## src/rtl/div_sched.sv

```systemverilog
// Programmable clock-enable divider: one-cycle tick every N cycles plus a 2N-cycle square wave,
// with ratio changes and stops deferred to a period boundary so no runt periods are produced.
module div_sched #(
   parameter int unsigned CNT_W = 8
) (
   input  logic             clk,
   input  logic             reset,
   input  logic             cfg_valid,
   output logic             cfg_ready,
   input  logic [CNT_W-1:0] cfg_div,
   input  logic             resync,
   output logic             tick,
   output logic             clk_out,
   output logic             busy,
   output logic [1:0]       state,
   output logic [CNT_W-1:0] cnt
);

   typedef enum logic [1:0] {
      IDLE   = 2'b00,
      RUN    = 2'b01,
      SWITCH = 2'b10
   } state_t;

   state_t           state_r;
   logic [CNT_W-1:0] div_r;
   logic [CNT_W-1:0] pend;
   logic             wrap;
   logic             cfg_fire;

   // div_r is never zero outside IDLE, so the subtraction cannot underflow where it matters
   assign wrap      = (cnt == (div_r - CNT_W'(1)));
   assign cfg_ready = (state_r != SWITCH);
   assign cfg_fire  = cfg_valid & cfg_ready;
   assign busy      = (state_r != IDLE);
   assign state     = state_r;

   always_ff @(posedge clk) begin
      if (reset) begin
         state_r <= IDLE;
         cnt     <= '0;
         div_r   <= '0;
         pend    <= '0;
         tick    <= 1'b0;
         clk_out <= 1'b0;
      end else begin
         case (state_r)
            IDLE: begin
               tick    <= 1'b0;
               clk_out <= 1'b0;
               cnt     <= '0;
               if (cfg_fire && (cfg_div != '0)) begin
                  div_r   <= cfg_div;
                  state_r <= RUN;
               end
            end

            RUN: begin
               if (resync) begin
                  cnt     <= '0;
                  tick    <= 1'b0;
                  clk_out <= 1'b0;
               end else if (wrap) begin
                  cnt     <= '0;
                  tick    <= 1'b1;
                  clk_out <= ~clk_out;
               end else begin
                  cnt  <= cnt + CNT_W'(1);
                  tick <= 1'b0;
               end
               // New ratio is held until the next period boundary
               if (cfg_fire) begin
                  pend    <= cfg_div;
                  state_r <= SWITCH;
               end
            end

            SWITCH: begin
               if (resync) begin
                  cnt     <= '0;
                  tick    <= 1'b0;
                  clk_out <= 1'b0;
                  if (pend != '0) begin
                     div_r   <= pend;
                     state_r <= RUN;
                  end else begin
                     state_r <= IDLE;
                  end
               end else if (wrap) begin
                  cnt  <= '0;
                  tick <= 1'b1;
                  if (pend != '0) begin
                     clk_out <= ~clk_out;
                     div_r   <= pend;
                     state_r <= RUN;
                  end else begin
                     clk_out <= 1'b0;
                     state_r <= IDLE;
                  end
               end else begin
                  cnt  <= cnt + CNT_W'(1);
                  tick <= 1'b0;
               end
            end

            default: begin
               state_r <= IDLE;
               cnt     <= '0;
               tick    <= 1'b0;
               clk_out <= 1'b0;
            end
         endcase
      end
   end

endmodule
```

## config.mk

```make
export PLATFORM = ihp-sg13g2
export DESIGN_NAME = div_sched
export DESIGN_NICKNAME = d
export VERILOG_FILES = /design/src/rtl/div_sched.sv
export SDC_FILE = /design/constraint.sdc
export NUM_CORES = 1
export LEC_CHECK = 0
export BUFFER_PORTS_ARGS = -buffer_cell sg13g2_buf_2
export CAP_MARGIN = 20
export CORE_MARGIN = 20
export CORE_UTILIZATION = 50
export DETAILED_ROUTE_END_ITERATION = 10
export PLACE_DENSITY = 0.76
export SYNTH_ARGS = -nofsm -noshare
export SYNTH_HDL_FRONTEND = slang
export SYNTH_SLANG_ARGS = --single-unit
```

## constraint.sdc

```tcl
create_clock -name clk -period 2.9 [get_ports clk]
set_input_delay 0.145 -clock clk [delete_from_list [all_inputs] [get_ports clk]]
set_output_delay 0.145 -clock clk [all_outputs]
set_load 0.005 [all_outputs]
```

==> results.py, run 1 <==
metrics = {
    "yosys": {
        "ys_seq_elements": 28,
        "synth_top_area_share_pct": 45.8,
        "synth_cell_types": 29,
        "ys.flop_type": "dfrbpq_1",
        "avgSynthCellArea_sq_um": 15.2,
        "netlist_area_sq_um": 3000,
        "yosysTopAreaCell": "dfrbpq_1",
        "seq_area_frac_synth_pct": 45.8,
        "netlist_instances": 197,
        "ys_warn_count": 1,
        "synth_area_leaders": "dfrbpq_1 (46%), nand2_1 (10%), mux2_1 (5.4%)",
    },
    "clocking": {
        "ctsResizeCount": 0,
        "clkTransAtPathRegs_ns": 0.05,
        "cts_made_buffers": 5,
        "cts_tree": "built",
        "cts_sinks": 28,
        "hold_buffers": 0,
        "clock_latency_ns": 0.19,
        "post-cts-setup-buffers": 0,
        "cts_buffer_depth": 2,
        "htree_levels": 2,
        "root_buffer": "buf_4",
    },
    "timing": {
        "fin_crit_ns": 1.64,
        "slew_violations": 0,
        "tns_ns": 0,
        "tightest_slew_ns": 0.321,
        "grt_setup_unrepaired": "no",
        "fin_crit_sh_pct": 56.5,
        "clock-skew-final_ns": 0.00577,
        "drv_fanout": 0,
        "max_freq_ghz": 0.610,
        "finalHoldViolCount": 0,
        "setup_viol": 0,
        "slew_headroom_pct": 87.2,
    },
    "critical_path": {
        "criticalPathCategory": "flip-flop to flip-flop",
        "crit_path_start_kind": "flip-flop",
        "critPathMaxFanout": 8,
        "required_ns": 2.95,
        "crit_path_end_kind": "flip-flop",
        "cp_data_arrival_time_ns": 1.69,
    },
    "drt": {
        "drt-pass1-iter-count": 4,
        "wl_um": 5140,
        "drc": 0,
        "via_count": 1418,
        "drt-vias-per-instance": 5.56,
        "wire_per_inst_um": 20.1,
        "drtIter0Drc": 64,
        "ant_nets": 0,
    },
    "cells_and_area": {
        "final_area_sq_um": 3490,
        "syn2layout_area_growth_pct": 16.5,
        "diodes": 0,
        "nFillCells": 302,
        "drive_gt1_share_pct": 12.5,
        "nets": 269,
    },
    "die": {
        "ios": 26,
        "start_util_pct": 54.3,
        "coreArea_sq_um": 5520,
        "die_x_um": 117,
        "core.rowCount": 19,
        "fp.dieH_um": 117,
        "taps": 0,
        "design.die.area_sq_um": 13800,
    },
    "global_route": {
        "grt_pass1_vias": 1468,
        "grt_pass1_wl_um": 8540,
        "grt_max_degree": 9,
        "grtUsageTotal_pct": 5.42,
        "grt_antenna_before_repair": 0,
        "overflow": 0,
    },
    "place": {
        "hpwl_um": 4150,
        "gp_congestion": 0.500,
        "dpl-instance-area_sq_um": 3420,
        "io_buffers": 25,
    },
    "pwr": {
        "p_per_area_nw_per_um2": 226,
        "power.leakage_nw": 139,
        "ir_drop_uv": 2210,
    },
    "status": {
        "status": "completed",
    },
    "worst_hold_path": {
        "hold_path.class": "input port to flip-flop",
    },
    "job": {
        "drv_cap": 0,
    },
}
[where the power goes]
group	total, mW	switching [mW]	internal (mW)
clock	0.143	0.0792	0.0639
sequential	0.553	0.0112	0.541
combinational	0.0945	0.0535	0.0410
[stage by stage]
stage / instances / power [mW] / setup WS, ns / utilization, % / hold slack, ns
floorplan: 224 / 0.627 / 1.48 / - / 0.201
CTS: 255 / 0.794 / 1.28 / 63.3 / 0.118
detailed placement: 250 / 0.653 / 1.31 / 62.0 / 0.304
finish: 255 / 0.790 / 1.26 / 63.3 / 0.123
global placement: 250 / 0.651 / 1.37 / 62.0 / 0.292
global route: 255 / 0.820 / 1.12 / 63.3 / 0.111
[state kept, by name (all words and copies together), names as in the netlist]
| register | flops |
|---|---|
| state | 2 |
| clk_out | 1 |
| div_r | 8 |
| tick | 1 |
| cnt | 8 |
| pend | 8 |
[critical path, stage by stage, from the launching register on]
cell	delay, ns
dfrbpq_1	0.22
xor2_1	0.19
and3_1	0.16
o21ai_1	0.07
a221oi_1	0.31
nand2_2	0.17
a21o_1	0.21
a221oi_1	0.16
[placed cells by master, fill, tap and decap left out, types with 4 or more instances in the layout]
cell type	netlist	final
buf_2	0	25
mux2_1	9	9
a21oi_1	13	13
tiehi	1	28
inv_1	7	7
buf_4	1	5
nor3_1	5	5
xor2_1	5	5
buf_1	2	4
o21ai_1	15	15
dfrbpq_1	28	28
nor4_1	6	6
xnor2_1	8	8
nor2_1	16	16
nand2_1	43	43
nor2b_1	9	9
[routing by layer]
metal,part of all wire [%],GRT usage [%],wire length (um),vias to the layer above
Metal2,57,14.5,2930,610
Metal4,1.6,0.0342,84,0
Metal1,-,-,-,786
Metal5,0,0,0,-
Metal3,41,8.02,2130,22
[final timing paths]
path | slack (ns) | cells past startpoint | to | start
max | 1.26 | 7 | div_r[6] | cnt[7]
min | 0.12 | 2 | state[1] | reset
max reg2reg | 1.26 | 7 | div_r[6] | cnt[7]
min reg2reg | 0.32 | 2 | pend[3] | pend[3]
[cell usage after synthesis, types with 5 or more instances]
cell type / n
a21oi_1: 13
dfrbpq_1: 28
inv_1: 7
mux2_1: 9
nand2_1: 43
nor2_1: 16
nor2b_1: 9
nor3_1: 5
nor4_1: 6
o21ai_1: 15
xnor2_1: 8
xor2_1: 5
[kinds of logic after synthesis]
group | synth area share [%]
xor+xnor | 6.30
compound gates | 11.4
mux | 5.45
other cells | 0.242
simple gates | 28.6
flops | 45.8
buf+inv | 2.24
[cell type report]
| cell class | instances | area, sq um | share of cell area [%] |
|---|---|---|---|
| clock buffer | 5 | 72.6 | 2.08 |
| timing repair buffer | 29 | 256 | 7.32 |
| sequential | 28 | 1370 | 39.3 |
| tie | 28 | 203 | 5.82 |
| multi-input combinational | 158 | 1550 | 44.4 |
| inverter | 7 | 38.1 | 1.09 |
No activity file was read; power rests on OpenSTA's default activity.
==> inputs of run 2 (changes only) <==
==> constraint.sdc (replaced) <==
create_clock -name clk -period 1.61 [get_ports clk]
set_input_delay 0.0805 -clock clk [delete_from_list [all_inputs] [get_ports clk]]
set_output_delay 0.0805 -clock clk [all_outputs]
set_load 0.005 [all_outputs]
==> run 2 against run 1 <==
Utilization up 0.95 points. Non-clock buffer count up 6. Routed wire length down 4.2%. Setup slack worse by 1.2 ns. Via count up 1.3%. Sequential power up 80%. Sequential share of layout area down 0.53 points. Final cell count up 2.4%.
==> results.py, run 2 (synthesis results as in run 1) <==
metrics = {
    "status": {
        "status": "completed",
    },
    "die": {
        "design.die.area_sq_um": 13800,
        "fp.dieH_um": 117,
        "coreArea_sq_um": 5520,
        "core.rowCount": 19,
        "taps": 0,
        "start_util_pct": 54.3,
        "ios": 26,
        "die_x_um": 117,
    },
    "cells_and_area": {
        "reg.largest.list": "cnt x8, div_r x8, pend x8",
        "diodes": 0,
        "final-instance-count-excl-fill": 261,
        "nFillCells": 317,
        "multiInputGateArea_sq_um": 1560,
        "layout_common_cells": "nand2_1 (43), tiehi (28), dfrbpq_1 (27)",
        "drive_gt1_share_pct": 13.4,
        "register_area_sq_um": 1370,
        "syn2layout_area_growth_pct": 18.3,
        "nets": 275,
        "layout_commonest_cell": "nand2_1",
    },
    "place": {
        "hpwl_um": 3880,
        "io_buffers": 25,
        "post-place-cells": 252,
        "gp_congestion": 0.500,
    },
    "clocking": {
        "hold_buffers": 0,
        "htree_levels": 2,
        "root_buffer": "buf_4",
        "clkTransAtPathRegs_ns": 0.05,
        "cts_sinks": 28,
        "cts_made_buffers": 5,
        "clock_latency_ns": 0.19,
        "cts_buffer_depth": 2,
        "cts_tree": "built",
    },
    "global_route": {
        "grt_max_degree": 9,
        "grt_pass1_wl_um": 8240,
        "grtUsageTotal_pct": 5.16,
        "grt_antenna_before_repair": 0,
        "overflow": 0,
        "grt_pass1_vias": 1410,
    },
    "timing": {
        "finalHoldViolCount": 0,
        "drv_fanout": 0,
        "tightest_slew_ns": 0.269,
        "slew_headroom_pct": 89.3,
        "fin_crit_sh_pct": 94.4,
        "slew_violations": 0,
        "clock-skew-final_ns": 0.00185,
        "fin_crit_ns": 1.52,
        "tns_ns": 0,
        "timing.hold.ws_ns": 0.0496,
        "setup_viol": 0,
        "max_freq_ghz": 0.658,
    },
    "pwr": {
        "p_per_area_nw_per_um2": 403,
        "power.leakage_nw": 133,
        "fin_total_pwr_mw": 1.43,
        "ir_drop_uv": 5770,
    },
    "critical_path": {
        "required_ns": 1.67,
        "criticalPathCategory": "flip-flop to flip-flop",
        "crit_path_end_kind": "flip-flop",
        "crit_path_start_kind": "flip-flop",
        "cp_data_arrival_time_ns": 1.58,
        "critPathMaxFanout": 8,
    },
    "drt": {
        "drtIter0Drc": 49,
        "ant_nets": 0,
        "drc": 0,
        "wl_um": 4920,
        "drt-pass1-iter-count": 4,
        "wire_per_inst_um": 18.9,
        "drt-vias-per-instance": 5.51,
        "via_count": 1437,
    },
    "worst_hold_path": {
        "hold_path.class": "input port to flip-flop",
    },
    "job": {
        "drv_cap": 0,
    },
}
## run 2: cell types whose count changed in the layout (fill, tap and decap cells not counted)
cell      change
a21o_1        -1
dfrbpq_2      +1
dfrbpq_1      -1
a21o_2        +1
a21oi_2       +1
buf_1         +6
a21oi_1       -1
## run 2: worst max-delay path, stage by stage, from the launching register on
cell and delay, ns:
dfrbpq_1 0.23, or4_1 0.26, xnor2_1 0.17, a21oi_2 0.11, o21ai_1 0.15, nand2_2 0.11, a21o_2 0.20, a221oi_1 0.15
## run 2: per-layer routing
| metal | routed length, um | GRT usage, % | share of wire, % | up-vias |
|---|---|---|---|---|
| Metal1 | - | - | - | 797 |
| Metal2 | 2760 | 13.7 | 56 | 622 |
| Metal3 | 2070 | 7.68 | 42 | 18 |
| Metal4 | 89 | 0 | 1.8 | 0 |
| Metal5 | 0 | 0 | 0 | - |
## run 2: through the flow
stage | setup slack (ns) | instance area [sq um] | utilization, %
2_1_floorplan | 0.191 | 3190 | -
3_3_place_gp | 0.164 | 3430 | 62.3
3_5_place_dp | 0.0939 | 3430 | 62.3
4_1_cts | 0.0733 | 3510 | 63.6
5_1_grt | -0.00416 | 3550 | 64.3
6_report | 0.0902 | 3550 | 64.3
## run 2: cell type report
cell class,count,share of cell area (%)
Inverter,7,1.07
Sequential cell,28,38.7
Tie cell,28,5.73
Multi-Input combinational cell,158,44.0
Clock buffer,5,2.05
Timing Repair Buffer,35,8.44
## run 2: what timing repair did
action | CTS | global route
gates resized for setup | 0 | 3
setup endpoints to repair | 0 | 5
setup buffers | 0 | 4
## run 2: path summary, 6_finish.rpt
path / slack [ns] / startpoint / end / cells past startpoint
worst max-delay path: 0.09 / div_r[1] / div_r[6] / 7
worst min register to register: 0.32 / pend[2] / pend[2] / 2
worst min-delay path: 0.05 / reset / state[1] / 2
worst max register to register: 0.09 / div_r[1] / div_r[6] / 7
## run 2: report_power, final
part	switching [mW]	internal [mW]	total, mW
clock network	0.142	0.115	0.257
registers	0.0195	0.976	0.995
logic	0.0972	0.0777	0.175
==> inputs of run 3 (changes only) <==
--- a/config.mk
+++ b/config.mk
@@ -9,6 +9,7 @@
 export CAP_MARGIN = 20
 export CORE_MARGIN = 20
 export CORE_UTILIZATION = 50
+export CTS_BUF_LIST = sg13g2_buf_4
 export DETAILED_ROUTE_END_ITERATION = 10
 export PLACE_DENSITY = 0.76
 export SYNTH_ARGS = -nofsm -noshare
==> constraint.sdc (replaced) <==
create_clock -name clk -period 1.9 [get_ports clk]
set_input_delay 0.095 -clock clk [delete_from_list [all_inputs] [get_ports clk]]
set_output_delay 0.095 -clock clk [all_outputs]
set_load 0.005 [all_outputs]
==> run 3 against run 2 <==
First-iteration DRC count grew 47%. Die area is the same. Hold slack gained 0.024 ns. Via count grew 1.3%. Total power shrank 15%. Register-to-register slack gained 0.17 ns. Utilization shrank 0.95 points.
==> results.py, run 3 (synthesis results as in run 1) <==
metrics = {
    "die": {
        "die_x_um": 117,
        "fp.dieH_um": 117,
        "ios": 26,
        "design.die.area_sq_um": 13800,
        "start_util_pct": 54.3,
        "taps": 0,
        "core.rowCount": 19,
        "coreArea_sq_um": 5520,
    },
    "drt": {
        "drtIter0Drc": 72,
        "wl_metal4_um": 70,
        "wl_metal2_um": 2910,
        "wl_metal3_um": 2200,
        "wire_per_inst_um": 20.3,
        "drc": 0,
        "wl_um": 5180,
        "drt-vias-per-instance": 5.71,
        "ant_nets": 0,
        "via_count": 1456,
        "drt-pass1-iter-count": 4,
    },
    "timing": {
        "tns_ns": 0,
        "tightest_slew_ns": 0.325,
        "timing.hold.ws_ns": 0.0737,
        "clock-skew-final_ns": 0.00583,
        "slew_headroom_pct": 87.0,
        "fin_crit_sh_pct": 86.4,
        "fin_crit_ns": 1.64,
        "max_freq_ghz": 0.609,
        "grt_setup_unrepaired": "no",
        "finalHoldViolCount": 0,
        "setup_viol": 0,
        "slew_violations": 0,
        "drv_fanout": 0,
    },
    "place": {
        "dpl-instance-area_sq_um": 3420,
        "hpwl_um": 4120,
        "gp_congestion": 0.500,
        "io_buffers": 25,
    },
    "cells_and_area": {
        "nFillCells": 305,
        "diodes": 0,
        "syn2layout_area_growth_pct": 16.5,
        "drive_gt1_share_pct": 12.5,
        "multiInputGateArea_sq_um": 1550,
        "final_area_sq_um": 3490,
        "layout_common_cells": "nand2_1 (43), dfrbpq_1 (28), tiehi (28)",
        "nets": 269,
        "register_area_sq_um": 1370,
        "layout_commonest_cell": "nand2_1",
        "reg.largest.list": "cnt x8, div_r x8, pend x8",
    },
    "pwr": {
        "p_per_area_nw_per_um2": 347,
        "fin_total_pwr_mw": 1.21,
        "power_frac_clock_pct": 18.3,
        "switchingPower_mw": 0.224,
        "internal_power_mw": 0.986,
        "p_comb_share_pct": 12.0,
        "switching_share_pct": 18.5,
        "power.leakage_nw": 137,
        "ir_drop_uv": 4190,
        "pwr-share-seq_pct": 69.7,
    },
    "clocking": {
        "cts_buffer_depth": 2,
        "hold_buffers": 0,
        "clkTransAtPathRegs_ns": 0.05,
        "post-cts-setup-buffers": 0,
        "clock_latency_ns": 0.20,
        "cts_made_buffers": 5,
        "htree_levels": 2,
        "cts_sinks": 28,
        "root_buffer": "buf_4",
        "cts_tree": "built",
        "ctsResizeCount": 0,
    },
    "worst_hold_path": {
        "min_path_cells": 2,
        "hold-path-endpoint": "state[1]",
        "hold_path.class": "input port to flip-flop",
        "min_from": "reset",
    },
    "global_route": {
        "grtUsageTotal_pct": 5.44,
        "grt_max_degree": 9,
        "overflow": 0,
        "grt_pass1_wl_um": 8600,
        "grt_antenna_before_repair": 0,
        "grt_pass1_vias": 1475,
    },
    "job": {
        "drv_cap": 0,
    },
    "critical_path": {
        "crit_path_end_kind": "flip-flop",
        "critPathMaxFanout": 8,
        "criticalPathCategory": "flip-flop to flip-flop",
        "rrSetupSlack_ns": 0.26,
        "required_ns": 1.96,
        "r2r_end": "div_r[6]",
        "cp_data_arrival_time_ns": 1.70,
        "reg2reg_from": "cnt[7]",
        "crit_path_start_kind": "flip-flop",
        "reg2reg_depth": 7,
    },
    "status": {
        "status": "completed",
    },
}
## run 3: changes by cell type in the layout (fill, tap and decap cells not counted), sizes merged
cell,change
buf,-6
## run 3: worst max path at each step
stage / start / to / slack (ns)
detailed placement: div_r[1] / div_r[6] / 0.32
global route: div_r[1] / div_r[6] / 0.12
floorplan: div_r[1] / div_r[6] / 0.48
CTS: cnt[7] / div_r[6] / 0.29
global placement: div_r[1] / div_r[6] / 0.37
finish: cnt[7] / div_r[6] / 0.26
## run 3: through the flow
step / instances / util, % / worst slack (ns)
after floorplan: 224 / - / 0.481
after global placement: 250 / 62.0 / 0.373
after detailed placement: 250 / 62.0 / 0.316
after CTS: 255 / 63.3 / 0.287
after global routing: 255 / 63.3 / 0.116
final: 255 / 63.3 / 0.259
## run 3: area by class of cell
| type | instances | share of cell area (%) |
|---|---|---|
| Inverter | 7 | 1.09 |
| Sequential cell | 28 | 39.3 |
| Clock buffer | 5 | 2.08 |
| Tie cell | 28 | 5.82 |
| Timing Repair Buffer | 29 | 7.32 |
| Multi-Input combinational cell | 158 | 44.4 |
## run 3: power groups by stage
stage	Clock, mW	Combinational, mW	Sequential (mW)
final	0.222	0.145	0.844
after global routing	0.246	0.162	0.845
after CTS	0.227	0.143	0.843
after detailed placement	0	0.142	0.855
after global placement	0	0.140	0.854
after floorplan	0	0.107	0.851
## run 3: critical path, cell delays in order (launching register included)
cell      delay, ns
dfrbpq_1       0.23
xor2_1         0.20
and3_1         0.16
o21ai_1        0.07
a221oi_1       0.30
nand2_2        0.16
a21o_1         0.21
a221oi_1       0.17
## run 3: metal layers
metal / vias to the layer above / part of all wire [%] / global-route usage [%]
Metal3: 20 / 42 / 7.99
Metal4: 0 / 1.4 / 0.0342
Metal5: - / 0 / 0
Metal2: 653 / 56 / 14.6
Metal1: 783 / - / -
